--- src/rtl/gray_pkg.sv ---
// Shared constants for the sequenced Gray-to-binary converter:
// default width and FSM state encoding.
package gray_pkg;

    localparam int GRAY_W = 4;

    localparam logic [1:0] ST_IDLE = 2'd0;
    localparam logic [1:0] ST_CONV = 2'd1;
    localparam logic [1:0] ST_DONE = 2'd2;

endpackage

--- src/rtl/gray_step_chk.sv ---
// Combinational legality check for a Gray step: exactly one bit differs
// between the current and previous samples.
module gray_step_chk #(
    parameter int W = 4
) (
    input  logic [W-1:0] cur,
    input  logic [W-1:0] prev,
    output logic         one_bit_step
);

    logic [W-1:0] diff;

    assign diff         = cur ^ prev;
    assign one_bit_step = ($countones(diff) == 1);

endmodule

--- src/rtl/gray_to_bin_seq.sv ---
// Serial Gray-to-binary converter: resolves one bit per clock, MSB first,
// through a single XOR stage, and flags illegal Gray steps between samples.
module gray_to_bin_seq
    import gray_pkg::*;
#(
    parameter int W = GRAY_W
) (
    input  logic         clk,
    input  logic         rst_n,
    input  logic         in_valid,
    output logic         in_ready,
    input  logic [W-1:0] g_in,
    output logic         out_valid,
    input  logic         out_ready,
    output logic [W-1:0] b_out,
    output logic         step_err,
    output logic         busy
);

    localparam int IW = (W > 1) ? $clog2(W) : 1;

    logic [1:0]    state;
    logic [W-1:0]  g_reg;
    logic [W-1:0]  prev_g;
    logic          prev_valid;
    logic [W-1:0]  b_reg;
    logic [IW-1:0] idx;
    logic          err_reg;
    logic          one_bit_step;

    // Bit above the current index; the zero pad supplies the MSB's XOR input.
    logic [W:0]    b_ext;
    logic [W:0]    b_above;
    logic [IW:0]   idx_p1;
    logic          next_bit;

    // Handshakes: a transfer happens on a rising edge where valid and ready
    // are both high; valid never depends combinationally on ready.
    assign in_ready  = (state == ST_IDLE);
    assign out_valid = (state == ST_DONE);
    assign busy      = (state != ST_IDLE);
    assign b_out     = b_reg;
    assign step_err  = err_reg;

    assign b_ext    = {1'b0, b_reg};
    assign idx_p1   = {1'b0, idx} + {{IW{1'b0}}, 1'b1};
    assign b_above  = b_ext >> idx_p1;
    assign next_bit = g_reg[idx] ^ b_above[0];

    gray_step_chk #(.W(W)) u_step_chk (
        .cur          (g_reg),
        .prev         (prev_g),
        .one_bit_step (one_bit_step)
    );

    always_ff @(posedge clk or negedge rst_n) begin
        if (!rst_n) begin
            state      <= ST_IDLE;
            g_reg      <= '0;
            prev_g     <= '0;
            prev_valid <= 1'b0;
            b_reg      <= '0;
            idx        <= '0;
            err_reg    <= 1'b0;
        end else begin
            case (state)
                ST_IDLE: begin
                    if (in_valid) begin
                        g_reg <= g_in;
                        idx   <= IW'(W - 1);
                        state <= ST_CONV;
                    end
                end
                ST_CONV: begin
                    b_reg[idx] <= next_bit;
                    if (idx == '0) begin
                        // Step check is taken on the final bit so it lands with the result.
                        err_reg    <= prev_valid & ~one_bit_step;
                        prev_g     <= g_reg;
                        prev_valid <= 1'b1;
                        state      <= ST_DONE;
                    end else begin
                        idx <= idx - 1'b1;
                    end
                end
                ST_DONE: begin
                    if (out_ready) begin
                        state <= ST_IDLE;
                    end
                end
                default: state <= ST_IDLE;
            endcase
        end
    end

endmodule

--- config.mk ---
export PLATFORM = asap7
export DESIGN_NAME = gray_to_bin_seq
export DESIGN_NICKNAME = d
export VERILOG_FILES = /design/src/rtl/gray_pkg.sv /design/src/rtl/gray_step_chk.sv /design/src/rtl/gray_to_bin_seq.sv
export SDC_FILE = /design/constraint.sdc
export NUM_CORES = 1
export LEC_CHECK = 0
export BUFFER_PORTS_ARGS = -buffer_cell BUFx4_ASAP7_75t_R
export CAP_MARGIN = 10
export CORE_MARGIN = 0.75
export CORE_UTILIZATION = 30
export CORNER = TC
export DETAILED_ROUTE_END_ITERATION = 7
export PLACE_DENSITY_LB_ADDON = 0.1
export SLEW_MARGIN = 5
export SYNTH_ARGS = -nofsm -noshare
export SYNTH_HDL_FRONTEND = slang
export SYNTH_SLANG_ARGS = --single-unit
--- constraint.sdc ---
# times in ps, capacitances in fF
create_clock -name clk -period 470 [get_ports clk]
set_input_delay 23.5 -clock clk [delete_from_list [all_inputs] [get_ports clk]]
set_output_delay 23.5 -clock clk [all_outputs]
set_load 5 [all_outputs]
==> results of run 1 <==
==> layer usage <==
metal	GRT usage [%]	wire length, microns	up-vias
M5	1.95	9	0
M2	10.0	104	523
M4	1.53	16	16
M6	0	0	0
M1	-	-	376
M3	9.60	134	39
M7	0	0	-
==> path summary, 6_finish.rpt <==
| path | start | end | slack, ps | depth (start not counted) |
|---|---|---|---|---|
| setup / recovery | idx[0] | b_out[0] | 210 | 4 |
| hold / removal | out_ready | state[1] | 5 | 3 |
| setup reg to reg | idx[0] | b_out[0] | 210 | 4 |
| hold reg to reg | prev_valid | prev_valid | 54 | 1 |
| max in group asynchronous | rst_n | g_reg[2] | 427 | 3 |
| min in group asynchronous | rst_n | step_err | 19 | 3 |
==> stage by stage <==
step	cells	utilization, %	cell area [sq um]	hold slack [ps]	setup slack [ps]
2_1_floorplan	117	-	16.0	2.34	254
3_3_place_gp	179	36.6	18.3	33.8	209
3_5_place_dp	179	36.6	18.3	33.9	206
4_1_cts	187	37.9	19.0	2.34	208
5_1_grt	187	37.9	19.0	2.42	198
6_report	187	37.9	19.0	5.01	210
==> placed cells by master (no fill, tap or decap), drive strengths merged <==
| cell type | count |
|---|---|
| TIEHI | 18 |
| AOI21 | 2 |
| AO21 | 7 |
| DFFASRHQN | 18 |
| NAND2 | 12 |
| XNOR2 | 6 |
| AND3 | 3 |
| OA211 | 4 |
| OA21 | 3 |
| OA31 | 3 |
| OR4 | 2 |
| BUF | 23 |
| INV | 14 |
| AND4 | 1 |
| AO211 | 1 |
| AOI211 | 1 |
| NOR2 | 3 |
| OR2 | 2 |
| AND2 | 8 |
| OAI22 | 2 |
| OR3 | 2 |
==> power groups by stage <==
| stage | Clock [mW] | Combinational (mW) | Sequential [mW] |
|---|---|---|---|
| global placement | 0 | 0.192 | 0.112 |
| finish | 0.0280 | 0.192 | 0.110 |
| global route | 0.0304 | 0.202 | 0.113 |
| detailed placement | 0 | 0.192 | 0.113 |
| floorplan | 0 | 0.185 | 0.100 |
| CTS | 0.0294 | 0.193 | 0.111 |
==> logic make-up after synthesis <==
family / synth area share, %
buffers and inverters: 9.72
AO/OA/AOI/OAI: 19.4
AND/OR/NAND/NOR: 19.6
flip-flops: 44.6
other: 0.286
XOR/XNOR: 6.29
==> worst reg2reg max path, delay by kind of cell, from the launching register on <==
family,cells,stage delay [ps]
compound gates,1,30
flops,1,103
simple gates,3,110
==> area by class of cell <==
class / count / area share (%)
multi-input combinational: 62 / 36.6
sequential: 18 / 35.9
timing repair buffer: 19 / 9.60
tap: 52 / 7.99
tie: 18 / 4.15
inverter: 14 / 3.69
clock buffer: 4 / 2.07
==> summary.txt, run 1 <==
Outcome
  • Status: completed

Global routing
  • Tot GR Track Use: ~4.8%
  • First-pass GRT wire length: about 440 microns
  • Gr ovfl total: 0
  • Largest net degree at the start of global routing: 19
  • Vias in the first global route: 950

Power and ir drop
  • VDD IR max: ~0.0027 V
  • Clock share of power: under 10%
  • Int Pwr: 0.195 mW
  • Comb pwr share: 58.1%
  • Sw power: 0.135 mW
  • Sequential Power Share: roughly 33%
  • Power Density: approximately 17000 nW/um^2
  • Sw Share: 40.9%
  • Leak: 11.9 nW
  • Total power: 0.330 mW

Critical path
  • WP data arrival: 289 ps
  • Slowest CP cell: DFFASRHQNx1
  • Most used cell, CP: NAND2x1
  • CP top delay family: simple AND/OR/NAND/NOR gates
  • WP data required: 499 ps
  • Crit-path max cell delay: about 100 ps
  • Crit Path Max Fanout: 10
  • Crit Path Class: reg -> reg
  • Worst Setup End Kind: register
  • Crit path cell chain: NAND2x1, OR3x1, NAND2x1, OA31x2
  • CP Launch Type: register
  • Bufs and invs on worst path: 0

Synth
  • Largest area contributor in the netlist: DFFASRHQNx1
  • Cell area after synthesis: ~15 sq um
  • #FFs+latches synth: 18
  • Post-synth top cells: DFFASRHQNx1 (18), NAND2x1 (12), INVx1 (11)
  • Most common cell in the netlist: DFFASRHQNx1
  • Synth warn: 1
  • Synth area leaders: DFFASRHQNx1 (45%), NAND2x1 (6.9%), XNOR2x2 (6.3%)
  • Synth cell types: 27
  • Mapped Cells: 100
  • Post-synth top flop: DFFASRHQNx1
  • FFs w/ async S/R, synth: 100%
  • Sequential-to-total area share from yosys stat: 44.6%
  • Avg Inst Size Synth: between 0.15 and 0.2 sq um
  • Yosys top cell area share: 44.6%

Placement
  • Gpl congestion: approximately 0.5
  • Port Buf Inserts: 15
  • DPL Wire Length: 197 microns

Timing
  • Period utilization: between 50 and 60%
  • Worst slew pin tran: ~98 ps
  • Slew Limit Fails: 0
  • RSZ-0062 raised after global routing: false
  • Final Skew: 3.99 ps
  • Endpoints failing setup: 0
  • Min Tclk post-route: 260 ps
  • Max Fclk: between 3 and 4 GHz
  • TNS Setup: 0 ps
  • Endpoints failing hold: 0
  • Slew HR: a little over two thirds

Clocking
  • CTS tree: built
  • Postcts setup bufs: 0
  • Cts hold-fix bufs: 4
  • CTS root buffer: BUFx2
  • H-tree lvl count: 1
  • CTS Buf Count: 3
  • Largest buffer count on any clock path: 2
  • Worst-Skew Late Latency: between 40 and 50 ps
  • Reg clk slew, reported paths: between 30 and 40 ps
  • CTS Sinks: 18
  • Post-cts sizing count: 0

Flow run
  • # Max-Cap Violations: 0

Floorplan
  • I/O pin cnt: 16
  • Core box area: 50.0 sq um
  • Die width: 8.64 microns
  • Initial Util: 30.6%
  • Rows: 26
  • Chip Height: between 8 and 9 microns
  • Die area: roughly 75 sq um

Detailed routing
  • DRC: 0
  • Final wirelength: 264 microns
  • DR vias: 954
  • Post-route ant nets: 0
  • DRT iter0 DRCs: 5
  • DR vias/cell: ~5.1
  • Routed wire per std cell: 1.41 microns
  • TritonRoute pass-1 iters: 2

Hold path
  • Hold WC Path Type: in -> reg

Layout
  • Number of antenna diodes: 0
  • Filler Cells Inserted: about 270
  • Final #Nets: 144
  • Area Growth Syn to Fin: 24.1%
  • Sequential cell area: approximately 7 sq um
  • Share of cells above drive strength 1: between 40% and 50%
  • Multi-input gate area: slightly below 7 sq um
No activity file was read; power rests on OpenSTA's default activity.
==> run 2, diff against run 1 <==
==> constraint.sdc (replaced) <==
# times in ps, capacitances in fF
create_clock -name clk -period 220 [get_ports clk]
set_input_delay 11 -clock clk [delete_from_list [all_inputs] [get_ports clk]]
set_output_delay 11 -clock clk [all_outputs]
set_load 5 [all_outputs]
==> run 2 against run 1 <==
  * The flow now finishes with violations (negative setup slack)
  * Largest power group unchanged
  * Register-to-register slack got worse by 220 ps
  * Sequential cell count unchanged
  * Highest routed layer unchanged
  * Critical endpoint is now b_out[2]
  * Utilization increased by 2.8 points
==> summary.txt, run 2 (same netlist as run 1, synthesis figures left out) <==
Power and ir drop
  • Power Density: between 30000 and 40000 nW/um^2
  • Leak: around 14 nW
  • Sw power: 0.302 mW
  • Clock share of power: ~5.7%
  • Sw Share: between 40% and 50%
  • VDD IR max: about 0.0051 V
  • Comb pwr share: about 65%
  • Int Pwr: 0.451 mW
  • Sequential Power Share: around 29%

Layout
  • Non-Filler Instances: 201
  • Share of cells above drive strength 1: a little under half
  • Multi-input gate area: 6.95 sq um
  • Filler Cells Inserted: roughly 260
  • Final #Nets: around 160
  • Number of antenna diodes: 0
  • Most frequent cells in the layout: DFFASRHQNx1 (18), TIEHIx1 (18), BUFx4 (15)
  • Area Growth Syn to Fin: 33.2%
  • Sequential cell area: roughly 7 sq um

Clocking
  • CTS Sinks: 18
  • CTS root buffer: BUFx2
  • Worst-Skew Late Latency: ~44 ps
  • Largest buffer count on any clock path: 2
  • CTS Buf Count: 3
  • H-tree lvl count: 1
  • CTS tree: built
  • Reg clk slew, reported paths: 30 ps

Global routing
  • First-pass GRT wire length: 466 microns
  • GRT M3 Usage: a little under an eighth
  • Vias in the first global route: around 1100
  • M2 Track Usage GR: under 10%
  • M4 Use GR: 1.36%
  • Largest net degree at the start of global routing: 19
  • GRT busiest layer: M3
  • Tot GR Track Use: approximately 5%
  • Gr ovfl total: 0

Critical path
  • Crit Path Max Fanout: 5
  • CP Launch Type: register
  • Crit Path Class: reg -> reg
  • WP data arrival: around 260 ps
  • Reg2Reg Depth: 5
  • WP data required: around 250 ps
  • Worst Setup End Kind: register

Detailed routing
  • Final wirelength: between 200 and 300 microns
  • DR vias: about 1000
  • TritonRoute pass-1 iters: 2
  • DR vias/cell: 5.09
  • DRC: 0
  • Post-route ant nets: 0
  • Routed wire per std cell: around 1.4 microns
  • DRT iter0 DRCs: 17

Floorplan
  • Core box area: 50.0 sq um
  • Rows: 26
  • Die area: 74.6 sq um
  • Die width: between 8 and 9 microns
  • I/O pin cnt: 16
  • Chip Height: slightly below 9 microns
  • Initial Util: a little under a third

Flow run
  • # Max-Cap Violations: 0

Timing
  • Final WS setup: -9.69 ps
  • Slew HR: between 70% and 80%
  • Max Fclk: 4.35 GHz
  • RSZ-0062 raised after global routing: true
  • Worst slew pin tran: 80.1 ps
  • Slew Limit Fails: 0
  • Final Skew: about 3.3 ps
  • Endpoints failing setup: 5
  • Period utilization: 104%
  • Endpoints failing hold: 0
  • Min Tclk post-route: between 200 and 250 ps
  • TNS Setup: -32.4 ps

Outcome
  • Status: finished, violations left
  • Violated checks: negative setup slack

Hold path
  • Hold WC Path Type: in -> reg
  • Hold-critical path depth: 3

Placement
  • Pre-CTS setup slack: -6.26 ps
  • Port Buf Inserts: 15
  • Gpl congestion: around 0.5
  • DPL Wire Length: between 200 and 250 microns
  • DP Cell Count: 191
run 2: cell types whose count changed in the layout (fill, tap and decap cells not counted):
| cell | before | now |
|---|---|---|
| OR3x1 | 2 | 1 |
| INVx3 | 1 | 0 |
| BUFx6f | 0 | 4 |
| BUFx3 | 0 | 10 |
| BUFx8 | 1 | 0 |
| OR3x2 | 0 | 1 |
| INVx4 | 1 | 2 |
| BUFx2 | 7 | 8 |
run 2: worst paths after layout:
kind / start / end / slack, ps
worst max-delay path: idx[1] / b_out[2] / -10
worst min-delay path: g_in[3] / g_reg[3] / 6
worst max register to register: idx[1] / b_out[2] / -10
worst min register to register: prev_valid / prev_valid / 54
max in group asynchronous: rst_n / b_out[3] / 189
min in group asynchronous: rst_n / prev_g[0] / 7
run 2: cell type report:
type	count	area share (%)
multi-input combinational	62	34.1
sequential	18	33.5
tap	52	7.44
inverter	14	3.51
clock buffer	3	1.07
tie	18	3.87
timing repair buffer	34	16.5
run 2: per-stage QoR:
step / hold slack (ps) / util, % / instance area, sq um / power [mW]
CTS: 4.70 / 40.5 / 20.3 / 0.754
global placement: 21.1 / 39.0 / 19.5 / 0.700
floorplan: -10.2 / - / 16.0 / 0.609
detailed placement: 20.9 / 39.0 / 19.5 / 0.702
global route: 2.86 / 40.7 / 20.4 / 0.785
finish: 5.99 / 40.7 / 20.4 / 0.752
run 2: repair_timing:
item                                   4_1_cts  5_1_grt
resized for setup                            2        1
pin swaps                                    2        2
setup buffers                                1        1
endpoints found under the hold margin       21        0
setup endpoints to repair                    5        6
hold buffers                                 5        0
run 2: power by group through the flow:
stage          Combinational [mW]  Sequential, mW  Clock (mW)
3_5_place_dp                0.479           0.223           0
4_1_cts                     0.489           0.220      0.0451
2_1_floorplan               0.395           0.214           0
6_report                    0.491           0.218      0.0433
3_3_place_gp                0.477           0.223           0
5_1_grt                     0.514           0.223      0.0483
run 2: metal layers:
| metal | up-vias | wire length [microns] |
|---|---|---|
| M3 | 30 | 151 |
| M7 | - | 0 |
| M6 | 0 | 0 |
| M1 | 405 | - |
| M4 | 15 | 8 |
| M2 | 574 | 111 |
| M5 | 0 | 8 |
run 2: critical path, stage by stage (launching register included):
cell	delay, ps
DFFASRHQNx1	73
BUFx6f	27
INVx4	8
OA211x2	39
AOI211x1	29
OA31x2	37
==> run 3, diff against run 2 <==
--- a/config.mk
+++ b/config.mk
@@ -12,6 +12,7 @@
 export CORNER = TC
 export DETAILED_ROUTE_END_ITERATION = 7
 export PLACE_DENSITY_LB_ADDON = 0.1
+export SETUP_SLACK_MARGIN = 10.0
 export SLEW_MARGIN = 5
 export SYNTH_ARGS = -nofsm -noshare
 export SYNTH_HDL_FRONTEND = slang
==> constraint.sdc (replaced) <==
# times in ps, capacitances in fF
create_clock -name clk -period 244 [get_ports clk]
set_input_delay 12.2 -clock clk [delete_from_list [all_inputs] [get_ports clk]]
set_output_delay 12.2 -clock clk [all_outputs]
set_load 5 [all_outputs]
==> run 3 against run 2 <==
  * The run now ends clean
  * Critical path type unchanged
  * Power fell by 13%
  * Highest routed layer unchanged
  * Global-route usage is 0.085 points lower
  * Count of clock-buffer cells in the layout grew 1
  * Via count is 3.8% lower
  * First-iteration DRC count shrank 35%
  * Largest cell class unchanged
==> summary.txt, run 3 (same netlist as run 1, synthesis figures left out) <==
Detailed routing
  • DR WL M3: about 140 microns
  • Final wirelength: roughly 270 microns
  • Post-route ant nets: 0
  • DR vias: approximately 990
  • TritonRoute pass-1 iters: 2
  • DRT iter0 DRCs: 11
  • DRC: 0
  • DR vias/cell: 5.10
  • M4 routed WL: 10 microns
  • Routed wire per std cell: between 1 and 1.5 microns
  • M2 Routed Length: around 110 microns

Critical path
  • WP data arrival: 258 ps
  • Slowest CP cell: DFFASRHQNx1
  • Reg2reg start: idx[0]
  • Worst Setup End Kind: register
  • Bufs and invs on worst path: 1
  • Crit Path Class: reg -> reg
  • Crit-path max cell delay: between 60 and 70 ps
  • WP data required: about 270 ps
  • Crit. Startpoint: idx[0]
  • CP top delay family: compound AO/OA/AOI/OAI gates
  • CP Launch Type: register
  • Crit Path Max Fanout: 9
  • Crit path cell chain: BUFx6f, NAND2x1, OA211x2, AOI211x1, OA31x2

Placement
  • Pre-CTS setup slack: 18.5 ps
  • Placed cell area: 18.7 sq um
  • DP Cell Count: 184
  • Port Buf Inserts: 15
  • DPL Wire Length: between 200 and 250 microns
  • Gpl congestion: around 0.5

Layout
  • Most frequent cells in the layout: DFFASRHQNx1 (18), TIEHIx1 (18), BUFx4 (15)
  • Final core occ: about two fifths
  • Sequential cell area: about 6.8 sq um
  • Number of antenna diodes: 0
  • Final #Nets: 150
  • Share of cells above drive strength 1: 42.6%
  • Area Growth Syn to Fin: 28.2%
  • Multi-input gate area: approximately 7 sq um
  • Final Cell Area: about 20 sq um
  • Non-Filler Instances: roughly 190
  • Filler Cells Inserted: 268

Clocking
  • CTS Buf Count: 3
  • CTS Sinks: 18
  • Worst-Skew Late Latency: roughly 45 ps
  • Reg clk slew, reported paths: between 30 and 40 ps
  • Postcts setup bufs: 0
  • CTS tree: built
  • CTS root buffer: BUFx2
  • Largest buffer count on any clock path: 2
  • H-tree lvl count: 1

Floorplan
  • Die width: 8.64 microns
  • Initial Util: between 30 and 40%
  • I/O pin cnt: 16
  • Rows: 26
  • Chip Height: 8.64 microns
  • Die area: around 75 sq um
  • Core box area: 50.0 sq um

Timing
  • Period utilization: between 90% and 100%
  • TNS Setup: 0 ps
  • Slew HR: 74.8%
  • Final Skew: 3.31 ps
  • Min Tclk post-route: roughly 230 ps
  • Worst slew pin tran: approximately 80 ps
  • Endpoints failing hold: 0
  • Endpoints failing setup: 0
  • Final WS setup: between 15 and 20 ps
  • RSZ-0062 raised after global routing: true
  • Slew Limit Fails: 0
  • Max Fclk: ~4.4 GHz

Outcome
  • Status: completed

Global routing
  • Gr ovfl total: 0
  • Largest net degree at the start of global routing: 19
  • Tot GR Track Use: 4.89%
  • First-pass GRT wire length: approximately 460 microns
  • Vias in the first global route: 1016

Power and ir drop
  • Comb pwr share: 61.8%
  • Power Density: ~34000 nW/um^2
  • Leak: 12.9 nW
  • Sw power: approximately 0.27 mW
  • Clock share of power: under 10%
  • Int Pwr: roughly 0.39 mW
  • VDD IR max: between 0.004 and 0.005 V
  • Sequential Power Share: a little under a third
  • Sw Share: about two fifths

Hold path
  • Hold_sp: g_in[1]
  • Hold WC Path Type: in -> reg

Flow run
  • # Max-Cap Violations: 0
==> run 3: timing repair <==
action                                 4_1_cts  5_1_grt
setup endpoints to repair                    0        3
hold buffers                                 5        0
resized for setup                            0        2
endpoints found under the hold margin       21        0
==> run 3: final timing paths <==
| kind | cells after the start | slack, ps | end |
|---|---|---|---|
| max | 5 | 16 | b_out[2] |
| min | 3 | 6 | g_reg[1] |
| max reg2reg | 5 | 16 | b_out[2] |
| min reg2reg | 1 | 54 | prev_valid |
| max in group asynchronous | 3 | 212 | state[1] |
| min in group asynchronous | 3 | 7 | prev_g[1] |
==> run 3: layout make-up <==
type | count | share of cell area [%]
multi-input cells | 62 | 35.4
clock buffers | 4 | 2.01
inverters | 14 | 3.57
repair buffers | 25 | 12.5
well taps | 52 | 7.73
tie cells | 18 | 4.01
flip-flops and latches | 18 | 34.8
==> run 3: worst register-to-register path, stage by stage (launching register included) <==
cell,delay (ps)
DFFASRHQNx1,69
BUFx6f,28
NAND2x1,11
OA211x2,39
AOI211x1,28
OA31x2,37
==> run 3: through the flow <==
stage | power, mW | hold slack, ps
6_report | 0.658 | 5.95
5_1_grt | 0.686 | 1.37
4_1_cts | 0.657 | 4.15
3_5_place_dp | 0.602 | 22.3
3_3_place_gp | 0.599 | 22.5
2_1_floorplan | 0.549 | -8.96
==> run 3: routing by layer <==
metal	global-route usage [%]	up-vias	share of wire, %
M6	0	0	0
M3	10.2	29	52
M7	0	-	0
M5	1.83	0	3.4
M1	-	388	-
M2	9.86	552	40
M4	1.80	16	3.7
==> run 3: power by group through the flow <==
stage	Sequential [mW]	Clock, mW	Combinational (mW)
3_3_place_gp	0.200	0	0.400
6_report	0.197	0.0540	0.407
5_1_grt	0.201	0.0591	0.426
2_1_floorplan	0.193	0	0.356
3_5_place_dp	0.200	0	0.402
4_1_cts	0.197	0.0559	0.405
